## config.mk

```make
export PLATFORM = ihp-sg13g2
export DESIGN_NAME = branch_resolver
export DESIGN_NICKNAME = d
export VERILOG_FILES = /design/src/rtl/br_pkg.sv /design/src/rtl/br_cond.sv /design/src/rtl/branch_resolver.sv
export SDC_FILE = /design/constraint.sdc
export NUM_CORES = 1
export LEC_CHECK = 0
export ABC_AREA = 1
export CAP_MARGIN = 20
export CORE_MARGIN = 24
export CORE_UTILIZATION = 40
export CTS_BUF_LIST = sg13g2_buf_16
export DETAILED_ROUTE_END_ITERATION = 10
export DONT_BUFFER_PORTS = 1
export MAX_ROUTING_LAYER = Metal4
export PLACE_DENSITY = 0.55
export SLEW_MARGIN = 10
export SYNTH_ARGS = -nofsm -noshare
export SYNTH_HDL_FRONTEND = slang
export SYNTH_SLANG_ARGS = --single-unit
```

## constraint.sdc

```tcl
create_clock -name clk -period 2.6 [get_ports clk]
set_clock_uncertainty 0.05 [all_clocks]
set_input_delay 0.52 -clock clk [delete_from_list [all_inputs] [get_ports clk]]
set_output_delay 0.52 -clock clk [all_outputs]
set_load 0.005 [all_outputs]
```

## src/rtl/br_pkg.sv

```systemverilog
// Shared encodings for branch resolution: opcodes, FSM states and the
// delay-slot length, plus the branch target helper.
package br_pkg;

    typedef enum logic [2:0] {
        BR_BEQ  = 3'd0,
        BR_BNE  = 3'd1,
        BR_BGEZ = 3'd2,
        BR_BGTZ = 3'd3,
        BR_BLEZ = 3'd4,
        BR_BLTZ = 3'd5
    } br_op_e;

    typedef enum logic [1:0] {
        IDLE      = 2'd0,
        WAIT_OPND = 2'd1,
        DSLOT     = 2'd2
    } br_state_e;

    localparam int unsigned DSLOT_LEN = 1;

    function automatic logic [31:0] br_target(
        input logic [31:0] pc4,
        input logic [15:0] imm
    );
        return pc4 + {{14{imm[15]}}, imm, 2'b00};
    endfunction

endpackage

```

## src/rtl/br_cond.sv

```systemverilog
// Combinational branch condition evaluator on signed 32-bit operands;
// also used by the EX-stage comparator.
module br_cond
    import br_pkg::*;
(
    input  logic [2:0]  op,
    input  logic [31:0] rs,
    input  logic [31:0] rt,
    output logic        taken,
    output logic        illegal
);

    logic rs_zero;
    logic rs_neg;

    assign rs_zero = ~|rs;
    assign rs_neg  = rs[31];

    always_comb begin
        taken   = 1'b0;
        illegal = 1'b0;
        unique case (op)
            BR_BEQ:  taken = (rs == rt);
            BR_BNE:  taken = (rs != rt);
            BR_BGEZ: taken = ~rs_neg;
            BR_BGTZ: taken = ~rs_neg & ~rs_zero;
            BR_BLEZ: taken = rs_neg | rs_zero;
            BR_BLTZ: taken = rs_neg;
            default: illegal = 1'b1;
        endcase
    end

endmodule

```

## src/rtl/branch_resolver.sv

```systemverilog
// ID-stage branch resolver: operand-wait stall, condition and target,
// delay-slot timed PC redirect, sticky error and saturating statistics.
module branch_resolver
    import br_pkg::*;
#(
    parameter int unsigned CNT_W = 16
) (
    input  logic             clk,
    input  logic             rst_n,
    input  logic             br_valid,
    input  logic [2:0]       br_op,
    input  logic [31:0]      rs_val,
    input  logic [31:0]      rt_val,
    input  logic             opnd_ready,
    input  logic [31:0]      pc4,
    input  logic [15:0]      imm16,
    output logic             stall_id,
    output logic             redirect_valid,
    output logic [31:0]      redirect_pc,
    output logic             ds_active,
    output logic             br_err,
    output logic [CNT_W-1:0] branch_cnt,
    output logic [CNT_W-1:0] taken_cnt
);

    localparam int DS_W = (DSLOT_LEN > 1) ? $clog2(DSLOT_LEN) : 1;

    br_state_e         state_q, state_d;
    logic [DS_W-1:0]   ds_cnt_q;
    logic              ds_done;
    logic              in_dslot;
    logic              resolve;
    logic              ds_branch;
    logic              taken;
    logic              illegal;
    logic [31:0]       target;

    logic              redirect_valid_q;
    logic [31:0]       redirect_pc_q;
    logic              br_err_q;
    logic [CNT_W-1:0]  branch_cnt_q;
    logic [CNT_W-1:0]  taken_cnt_q;

    br_cond u_cond (
        .op      (br_op),
        .rs      (rs_val),
        .rt      (rt_val),
        .taken   (taken),
        .illegal (illegal)
    );

    assign target  = br_target(pc4, imm16);
    assign ds_done = (ds_cnt_q == DS_W'(DSLOT_LEN - 1));

    always_ff @(posedge clk or negedge rst_n) begin
        if (!rst_n) begin
            state_q <= IDLE;
        end else begin
            state_q <= state_d;
        end
    end

    always_comb begin
        state_d = state_q;
        unique case (state_q)
            IDLE, WAIT_OPND: begin
                if (!br_valid) begin
                    state_d = IDLE;
                end else if (opnd_ready) begin
                    state_d = DSLOT;
                end else begin
                    state_d = WAIT_OPND;
                end
            end
            DSLOT: begin
                if (ds_done) begin
                    state_d = IDLE;
                end
            end
            default: state_d = IDLE;
        endcase
    end

    always_comb begin
        in_dslot  = (state_q == DSLOT);
        resolve   = br_valid & opnd_ready & ~in_dslot;
        stall_id  = br_valid & ~opnd_ready & ~in_dslot;
        ds_branch = br_valid & in_dslot;
        ds_active = in_dslot;
    end

    // Redirect PC only moves on a taken branch; not-taken keeps the old value.
    always_ff @(posedge clk or negedge rst_n) begin
        if (!rst_n) begin
            ds_cnt_q         <= '0;
            redirect_valid_q <= 1'b0;
            redirect_pc_q    <= '0;
            br_err_q         <= 1'b0;
            branch_cnt_q     <= '0;
            taken_cnt_q      <= '0;
        end else begin
            ds_cnt_q         <= in_dslot ? ds_cnt_q + DS_W'(1) : '0;
            redirect_valid_q <= resolve & taken;
            if (resolve & taken) begin
                redirect_pc_q <= target;
            end
            if ((resolve & illegal) | ds_branch) begin
                br_err_q <= 1'b1;
            end
            if (resolve & ~&branch_cnt_q) begin
                branch_cnt_q <= branch_cnt_q + CNT_W'(1);
            end
            if (resolve & taken & ~&taken_cnt_q) begin
                taken_cnt_q <= taken_cnt_q + CNT_W'(1);
            end
        end
    end

    assign redirect_valid = redirect_valid_q;
    assign redirect_pc    = redirect_pc_q;
    assign br_err         = br_err_q;
    assign branch_cnt     = branch_cnt_q;
    assign taken_cnt      = taken_cnt_q;

endmodule

```

# Word level (Yosys, flattened, before mapping)
# Cells that the tools add are included.
# classes
addsub	4
n_bitwise	15
n_eq_ne	10
n_mux	7
reduce_logical	10
# op_table
cell	n
$add 16x1->16 const B	2
$add 32x32->32	1
$eq 32x32->1	1
$ne 32x32->1	1
$reduce_and 16->1	2
$reduce_or 32->1	1
$and 1x1->1	10
$eq 3x2->1 const B	2
$eq 3x3->1 const B	2
$mux 2	3
$pmux 1 s6	1
$reduce_or 6->1	1
$pmux 2 s2	1
$eq 3x1->1 const B	1
$logic_not 1->1	3
$logic_not 3->1	1
$not 1->1	3
$eq 2x1->1 const B	1
$eq 2x2->1 const B	1
$logic_not 2->1	1
$mux 1	2
$ne 2x2->1 const B	1
$or 1x1->1	2
$reduce_or 2->1	1
$add 1x1->1 const B	1
# totals
regBits	69
output_inout_bits	68
in_bits	119

# Depth between registers and ports, before layout
# Gate-level depths: netlist of run 1.
# depth
word_depth	6
mapped_depth	29
mapped_depth_nobuf	29

# Modules after synthesis
# Synthesis of run 1 repeated with hierarchy kept, for this count alone.
# unflattened
hier_cells	605
hier_area_um2	8433.3
# by_module_without_submodules
module	cells_each	area_per_inst_um2	n_inst	seq_area_each_um2
branch_resolver	501	7395.5	1	3380.2
br_cond	104	1037.8	1	0.0

# Worst setup path after synthesis of run 1
# Ideal clock, no wire load.
# synth_timing
path_type	input to register
startpoint	in pc4[2]
endpoint	reg redirect_pc_q[30], in the netlist redirect_pc[30]
stages	29
t_arrival_ns	2.115
required_time_ns	2.430
n_path_buf	0
slack_ns	0.316
setup_ns	0.120
path_cell_list	nand2_2 > o21ai_1 > nand2_2 > nand3_1 > nand3_1 > nand2_2 > nand2_2 > nand2_2 > nand3_1 > nand2_2 > nand2_2 > nand2_2 > nand3_1 > nand2_2 > nand2_2 > nand2_2 > nand3_1 > nand2_2 > nand2_2 > nand2_2 > nand2_2 > nand2_2 > nand2_2 > nand2_2 > nand2_2 > nand2_2 > nand2_2 > nand3_1 > nand2_1
# synth_between
elab_chain_len	1
# synth_rtl
item	line_no	text
start: declaration	branch_resolver.sv:15	input logic [31:0] pc4,
$add 32x32->32	br_pkg.sv:26	return pc4 + {{14{imm[15]}}, imm, 2'b00};
end signal: assignment	branch_resolver.sv:105	redirect_pc_q <= target;
end: declaration	branch_resolver.sv:39	logic [31:0] redirect_pc_q;
# Every way passes these cells.
# A chain may end at the register's enable or synchronous reset.

# Worst setup path in the final report of run 1
# layout_timing
startpoint	in pc4[2]
endpoint	reg redirect_pc_q[31], in the netlist redirect_pc[31]
# The elaborated chain is that of the path after synthesis.

==> impl_metrics.py, run 1 <==
metrics = {
    "cts": {
        "cts_made_buffers": 17,
        "cts_resized": 0,
        "cts.clk_slew.worst_paths_ns": 0.02,
        "cts_hold_buf": 0,
        "cts_tree": "done",
        "ctsLongestPathBuffers": 2,
        "clk_latency_ns": 0.21,
        "cts_setup_buffers": 0,
        "clockRootBuffer": "buf_16",
        "htreeDepth": 4,
        "cts_sinks": 69,
    },
    "place": {
        "hpwl_um": 15000,
        "gp_congestion": 0.720,
        "dp_cells": 563,
        "io_buffers": 0,
    },
    "sta": {
        "setup_violations": 0,
        "rsz0062_at_grt": "false",
        "final-hold-violation-count": 0,
        "fanout_violations": 1,
        "finalMaxSlewViolations": 0,
        "setup_tns_ns": 0,
        "hold-worst-slack_ns": 0.196,
        "slew_headroom": 0.908,
        "period_share": 0.874,
        "max_slew.worst_pin.slew_ns": 0.231,
        "fmax_mhz": 440,
        "fin_crit_ns": 2.27,
    },
    "yosys": {
        "yosys_warnings": 1,
        "synthFlopType": "dfrbpq_1",
        "synth_fp_nets": 679,
        "syn-cell-area_mm2": 0.00809,
        "yosysSeqAreaShare": 0.418,
        "synth-seq-cells": 69,
        "ys_types": 29,
        "netlist_instances": 560,
        "synth_area_per_cell_um2": 14.5,
    },
    "floorplan": {
        "initial_core_util": 0.419,
        "tap_cells": 0,
        "io_pins": 187,
        "die_area_mm2": 0.0362,
        "rows": 36,
        "fp.dieH_um": 190,
        "die_x_um": 190,
        "core-area_mm2": 0.0193,
    },
    "setup_path": {
        "end_kind": "register",
        "rrSetupSlack_ns": 0.46,
        "cp_max_fo": 4,
        "worst_setup_path_start_kind": "input pin",
        "worst_ep_required_time_ns": 2.64,
        "criticalPathCategory": "in2reg",
        "critical_path_arrival_ns": 2.31,
    },
    "power_and_ir_drop": {
        "max-vdd-ir-drop_uv": 4720,
        "p_per_area_mw_per_mm2": 400,
        "leakagePower_nw": 696,
    },
    "cells_and_area": {
        "final_cells": 591,
        "seq_area_mm2": 0.00338,
        "n_antenna_cell": 0,
        "final_common_cell": "nand2_1",
        "nFillCells": 1172,
        "area_growth_pct": 10.4,
        "final_cell_mix": "79 x nand2_1, 69 x dfrbpq_1, 65 x inv_1",
        "multi_input_area_mm2": 0.00430,
        "drive_gt1_frac": 0.108,
        "num-nets-final": 701,
    },
    "route": {
        "wl_um": 17600,
        "drtPass1Iterations": 4,
        "dr_wl_metal4_um": 222,
        "num_vias": 3522,
        "post_drt_wl_per_cell_um": 29.8,
        "drtIter0Drc": 145,
        "metal3_length_um": 7780,
        "via_per_inst": 5.96,
        "top_layer_used": "Metal4",
        "drc_errors": 0,
        "antenna_left": 0,
        "drt-metal2-wl_um": 9640,
    },
    "global_route": {
        "grt_pass1_vias": 3766,
        "grt_max_degree": 70,
        "grt_pass1_wl_um": 27000,
        "antenna_found_initial": 0,
        "track_usage": 0.0924,
        "overflow": 0,
    },
    "run": {
        "maxCapViolCount": 0,
    },
    "worst_hold_path": {
        "hold_path_class": "reg2reg",
    },
    "run_status": {
        "status": "finished, violations left",
        "violations": "fanout limit",
    },
}
synthesized netlist by cell type (2+ instances only):
cell / count / area [µm²]
a21o_1: 3 / 38.1
a21oi_1: 25 / 227
and2_1: 2 / 18.1
and3_1: 2 / 25.4
buf_1: 6 / 43.5
buf_2: 4 / 36.3
dfrbpq_1: 69 / 3380
inv_1: 54 / 294
inv_2: 3 / 21.8
mux2_1: 2 / 36.3
nand2_1: 79 / 573
nand2_2: 40 / 435
nand3_1: 24 / 218
nand4_1: 4 / 43.5
nor2_1: 57 / 414
nor2_2: 3 / 32.7
nor2b_1: 10 / 90.7
nor3_1: 9 / 81.6
nor4_1: 16 / 174
o21ai_1: 35 / 318
or2_1: 7 / 63.5
xnor2_1: 55 / 798
xor2_1: 45 / 653
per-layer routing:
layer   global-route usage  up-vias
Metal2               0.164     1577
Metal5                   -        -
Metal3               0.108       42
Metal1                   -     1903
Metal4             0.00135        0
critical path: stages:
cell and delay (ns):
nand2_2 0.05, o21ai_1 0.16, nand2_2 0.08, nand3_1 0.06, nand3_1 0.09, nand2_2 0.06
nand2_2 0.06, nand2_2 0.04, nand3_1 0.14, nand2_2 0.06, nand3_1 0.09, nand2_2 0.06
nand2_2 0.05, nand2_2 0.05, nand2_2 0.05, a21oi_2 0.11, nand4_1 0.11, nand2_1 0.06
nand2_2 0.05, nand2_2 0.04, nand2_2 0.05, nand2_2 0.06, nand2_2 0.07, nand3_1 0.05
nand3_1 0.08, nand2_1 0.04
logic make-up after synthesis:
kind of cell | count (synthesis) | share of synthesized area
DFF | 69 | 0.418
AOI/OAI and AO/OA | 66 | 0.0769
buffers and inverters | 68 | 0.0507
muxes | 2 | 0.00448
xor gates and xnor gates | 100 | 0.179
and+or+nand+nor | 255 | 0.271
worst paths after layout:
check | start | end | cells past startpoint
worst max-delay path | pc4[2] | redirect_pc[31] | 26
worst min-delay path | ds_cnt_q | ds_cnt_q | 1
worst max register to register | branch_cnt[0] | branch_cnt[8] | 19
worst min register to register | ds_cnt_q | ds_cnt_q | 1
max in group asynchronous | rst_n | redirect_pc[21] | 0
min in group asynchronous | rst_n | br_err | 0
where the power goes:
part           switching, mW  internal, mW
Clock                  0.377         0.954
Sequential             0.157          1.73
Combinational          0.185         0.173
Total                  0.719          2.85
sequential cells by signal, indices dropped and copies added (netlist names):
| name | cells |
|---|---|
| br_err | 1 |
| taken_cnt | 16 |
| ds_cnt_q | 1 |
| redirect_valid | 1 |
| branch_cnt | 16 |
| redirect_pc | 32 |
| state_q | 2 |
through the flow:
| stage | area (µm²) | setup slack, ns | power [mW] | util |
|---|---|---|---|---|
| after floorplan | 8090 | 0.316 | 2.13 | - |
| after global placement | 8100 | 0.161 | 2.26 | 0.419 |
| after detailed placement | 8100 | 0.105 | 2.27 | 0.419 |
| after CTS | 8930 | 0.329 | 3.62 | 0.462 |
| after global routing | 8930 | 0.00296 | 3.74 | 0.462 |
| final | 8930 | 0.326 | 3.57 | 0.462 |
cell type report:
| type | count | share of cell area |
|---|---|---|
| inverters | 57 | 0.0354 |
| clock inverters | 11 | 0.00670 |
| flip-flops and latches | 69 | 0.379 |
| multi-input cells | 423 | 0.482 |
| repair buffers | 14 | 0.0114 |
| clock buffers | 17 | 0.0863 |
(Power assumes the default switching activity.)
==> run 2, diff against run 1 <==
--- a/config.mk
+++ b/config.mk
@@ -5,7 +5,7 @@
 export SDC_FILE = /design/constraint.sdc
 export NUM_CORES = 1
 export LEC_CHECK = 0
-export ABC_AREA = 1
+export ABC_AREA = 0
 export CAP_MARGIN = 20
 export CORE_MARGIN = 24
 export CORE_UTILIZATION = 40
==> impl_metrics.py, run 2 <==
metrics = {
    "run_status": {
        "status": "finished, violations left",
        "violations": "fanout limit",
    },
    "cts": {
        "ctsLongestPathBuffers": 2,
        "cts_tree": "done",
        "cts_setup_buffers": 0,
        "clk_latency_ns": 0.21,
        "cts.clk_slew.worst_paths_ns": 0.02,
        "clockRootBuffer": "buf_16",
        "cts_made_buffers": 17,
        "cts_resized": 0,
        "cts_sinks": 69,
        "cts_hold_buf": 0,
        "htreeDepth": 4,
    },
    "power_and_ir_drop": {
        "leakagePower_nw": 783,
        "p_int_mw": 2.85,
        "swShare": 0.197,
        "max-vdd-ir-drop_uv": 14000,
        "p_comb_frac": 0.086,
        "p_per_area_mw_per_mm2": 380,
        "switching_power_uw": 697,
        "seqPwrFrac": 0.537,
        "pwr-share-clk": 0.377,
    },
    "sta": {
        "period_share": 0.804,
        "setup_violations": 0,
        "finalMaxSlewViolations": 0,
        "rsz0062_at_grt": "false",
        "fmax_mhz": 478,
        "fin_crit_ns": 2.09,
        "setup_tns_ns": 0,
        "fanout_violations": 1,
        "fin_ws_ns": 0.508,
        "slew_headroom": 0.843,
        "max_slew.worst_pin.slew_ns": 0.395,
        "final-hold-violation-count": 0,
    },
    "route": {
        "post_drt_wl_per_cell_um": 33.8,
        "wl_um": 19800,
        "drc_errors": 0,
        "num_vias": 3939,
        "via_per_inst": 6.72,
        "antenna_left": 0,
        "drtIter0Drc": 208,
        "drtPass1Iterations": 5,
    },
    "yosys": {
        "synthSimpleGateAreaFrac": 0.268,
        "synth-compound-area-share": 0.101,
        "ys_types": 31,
        "synth_area_per_cell_um2": 15.3,
        "yosys_warnings": 1,
        "yosysTopAreaCellShare": 0.390,
        "synthFlopType": "dfrbpq_1",
        "synth_comb_area_leader": "simple AND/OR/NAND/NOR gates",
        "muxShareOfSynthArea": 0.0314,
        "synth-seq-cells": 69,
        "synthTopCellsByArea": "dfrbpq_1 39%, xnor2_1 13%, nand2_1 5.6%",
        "syn-cell-area_mm2": 0.00867,
        "netlist_instances": 568,
        "synth_fp_nets": 687,
        "synthTopCellsByCount": "80 x xnor2_1, 69 x dfrbpq_1, 67 x nand2_1, 45 x o21ai_1, 34 x nor2_1",
        "yosysSeqAreaShare": 0.390,
        "yosysMostFrequentCell": "xnor2_1",
        "yosysTopAreaCell": "dfrbpq_1",
        "yosys.area_share.xor_xnor": 0.161,
    },
    "cells_and_area": {
        "area_growth_pct": 7.63,
        "final_cells": 586,
        "n_antenna_cell": 0,
        "final_cell_mix": "80 x xnor2_1, 69 x dfrbpq_1, 67 x nand2_1",
        "final_common_cell": "xnor2_1",
        "nFillCells": 1276,
        "largest_register_ffs": 32,
        "final_area_mm2": 0.00934,
        "num-nets-final": 696,
        "drive_gt1_frac": 0.0375,
    },
    "place": {
        "hpwl_um": 16500,
        "io_buffers": 0,
        "gp_congestion": 0.673,
        "place_area_mm2": 0.00851,
        "place_ws_ns": 0.230,
        "dp_cells": 558,
    },
    "global_route": {
        "overflow": 0,
        "grt_pass1_wl_um": 29700,
        "track_usage": 0.0949,
        "antenna_found_initial": 0,
        "grt_pass1_vias": 4012,
        "grt_max_degree": 70,
    },
    "setup_path": {
        "cp_common_cell": "nand3_1",
        "cpPeakStageDelay_ns": 0.38,
        "end_kind": "register",
        "criticalPathCategory": "in2reg",
        "rr_worst_depth": 9,
        "cp_max_fo": 8,
        "slowest_stage": "a221oi_1",
        "critical_path_arrival_ns": 2.13,
        "worst_setup_path_start_kind": "input pin",
        "rrSetupSlack_ns": 0.77,
        "worst_ep_required_time_ns": 2.63,
        "reg2reg_to": "taken_cnt[5]",
        "r2r_start": "taken_cnt[0]",
        "path_cells": "nor4_1 > nand4_1 > o21ai_1 > nand3_1 > a221oi_1 > buf_4 > buf_1 > or4_1 > nand3_1",
    },
    "worst_hold_path": {
        "hold_end": "ds_cnt_q",
        "holdPathStages": 1,
        "min-delay-start": "ds_cnt_q",
        "hold_path_class": "reg2reg",
    },
    "floorplan": {
        "tap_cells": 0,
        "core-area_mm2": 0.0211,
        "fp.dieH_um": 195,
        "initial_core_util": 0.411,
        "die_x_um": 195,
        "io_pins": 187,
        "die_area_mm2": 0.0381,
        "rows": 38,
    },
    "run": {
        "maxCapViolCount": 0,
    },
}
==> run 2: changes by cell type after synthesis, moves of 19 or more <==
cell / change
nand4_1: +19
xnor2_1: +25
xor2_1: -29
nand2_2: -40
inv_1: -32
nor2_1: -23
==> run 2: logic make-up after synthesis <==
logic type,count (synthesis)
and+or+nand+nor,253
DFF,69
AOI/OAI and AO/OA,86
xor gates and xnor gates,96
muxes,15
buffers and inverters,49
==> run 2: final cells by class <==
type,count,area [µm²],area share
clock buffer,17,771,0.0826
clock inverter,11,59.9,0.00641
inverter,22,120,0.0128
multi-input combinational,450,4870,0.521
sequential,69,3380,0.362
timing repair buffer,17,140,0.0150
==> run 2: how the worst max path moves through the flow <==
stage	cells past startpoint	slack, ns	to	from
4_1_cts	9	0.47	redirect_pc[21]	rs_val[1]
5_1_grt	9	0.32	redirect_pc[21]	rs_val[17]
3_5_place_dp	9	0.23	redirect_pc[21]	rs_val[1]
3_3_place_gp	9	0.32	redirect_pc[23]	rs_val[1]
6_report	9	0.51	redirect_pc[21]	rs_val[1]
2_1_floorplan	10	0.65	redirect_pc[24]	pc4[6]
==> run 2: power by group through the flow <==
stage	clock network, mW	logic, mW	registers [mW]
3_5_place_dp	0	0.306	1.93
6_report	1.34	0.304	1.90
3_3_place_gp	0	0.300	1.93
5_1_grt	1.40	0.348	1.94
2_1_floorplan	0	0.299	1.83
4_1_cts	1.36	0.305	1.92
==> run 2: through the flow <==
stage / utilization / power [mW] / hold slack [ns]
2_1_floorplan: - / 2.12 / 0.182
3_3_place_gp: 0.403 / 2.23 / 0.193
3_5_place_dp: 0.403 / 2.24 / 0.202
4_1_cts: 0.443 / 3.59 / 0.208
5_1_grt: 0.443 / 3.69 / 0.222
6_report: 0.443 / 3.55 / 0.204
==> run 2: worst max-delay path, delay by kind of cell <==
| kind | cells | cell delay (ns) |
|---|---|---|
| AND/OR/NAND/NOR | 5 | 0.69 |
| buffers and inverters | 2 | 0.41 |
| AO/OA/AOI/OAI | 2 | 0.51 |
==> run 2: per-layer routing <==
metal	share of wire	global-route usage	wire length [µm]	up-vias
Metal4	0.016	0	322	0
Metal2	0.56	0.175	11000	1804
Metal1	-	-	-	2062
Metal5	0	-	0	-
Metal3	0.43	0.106	8440	73
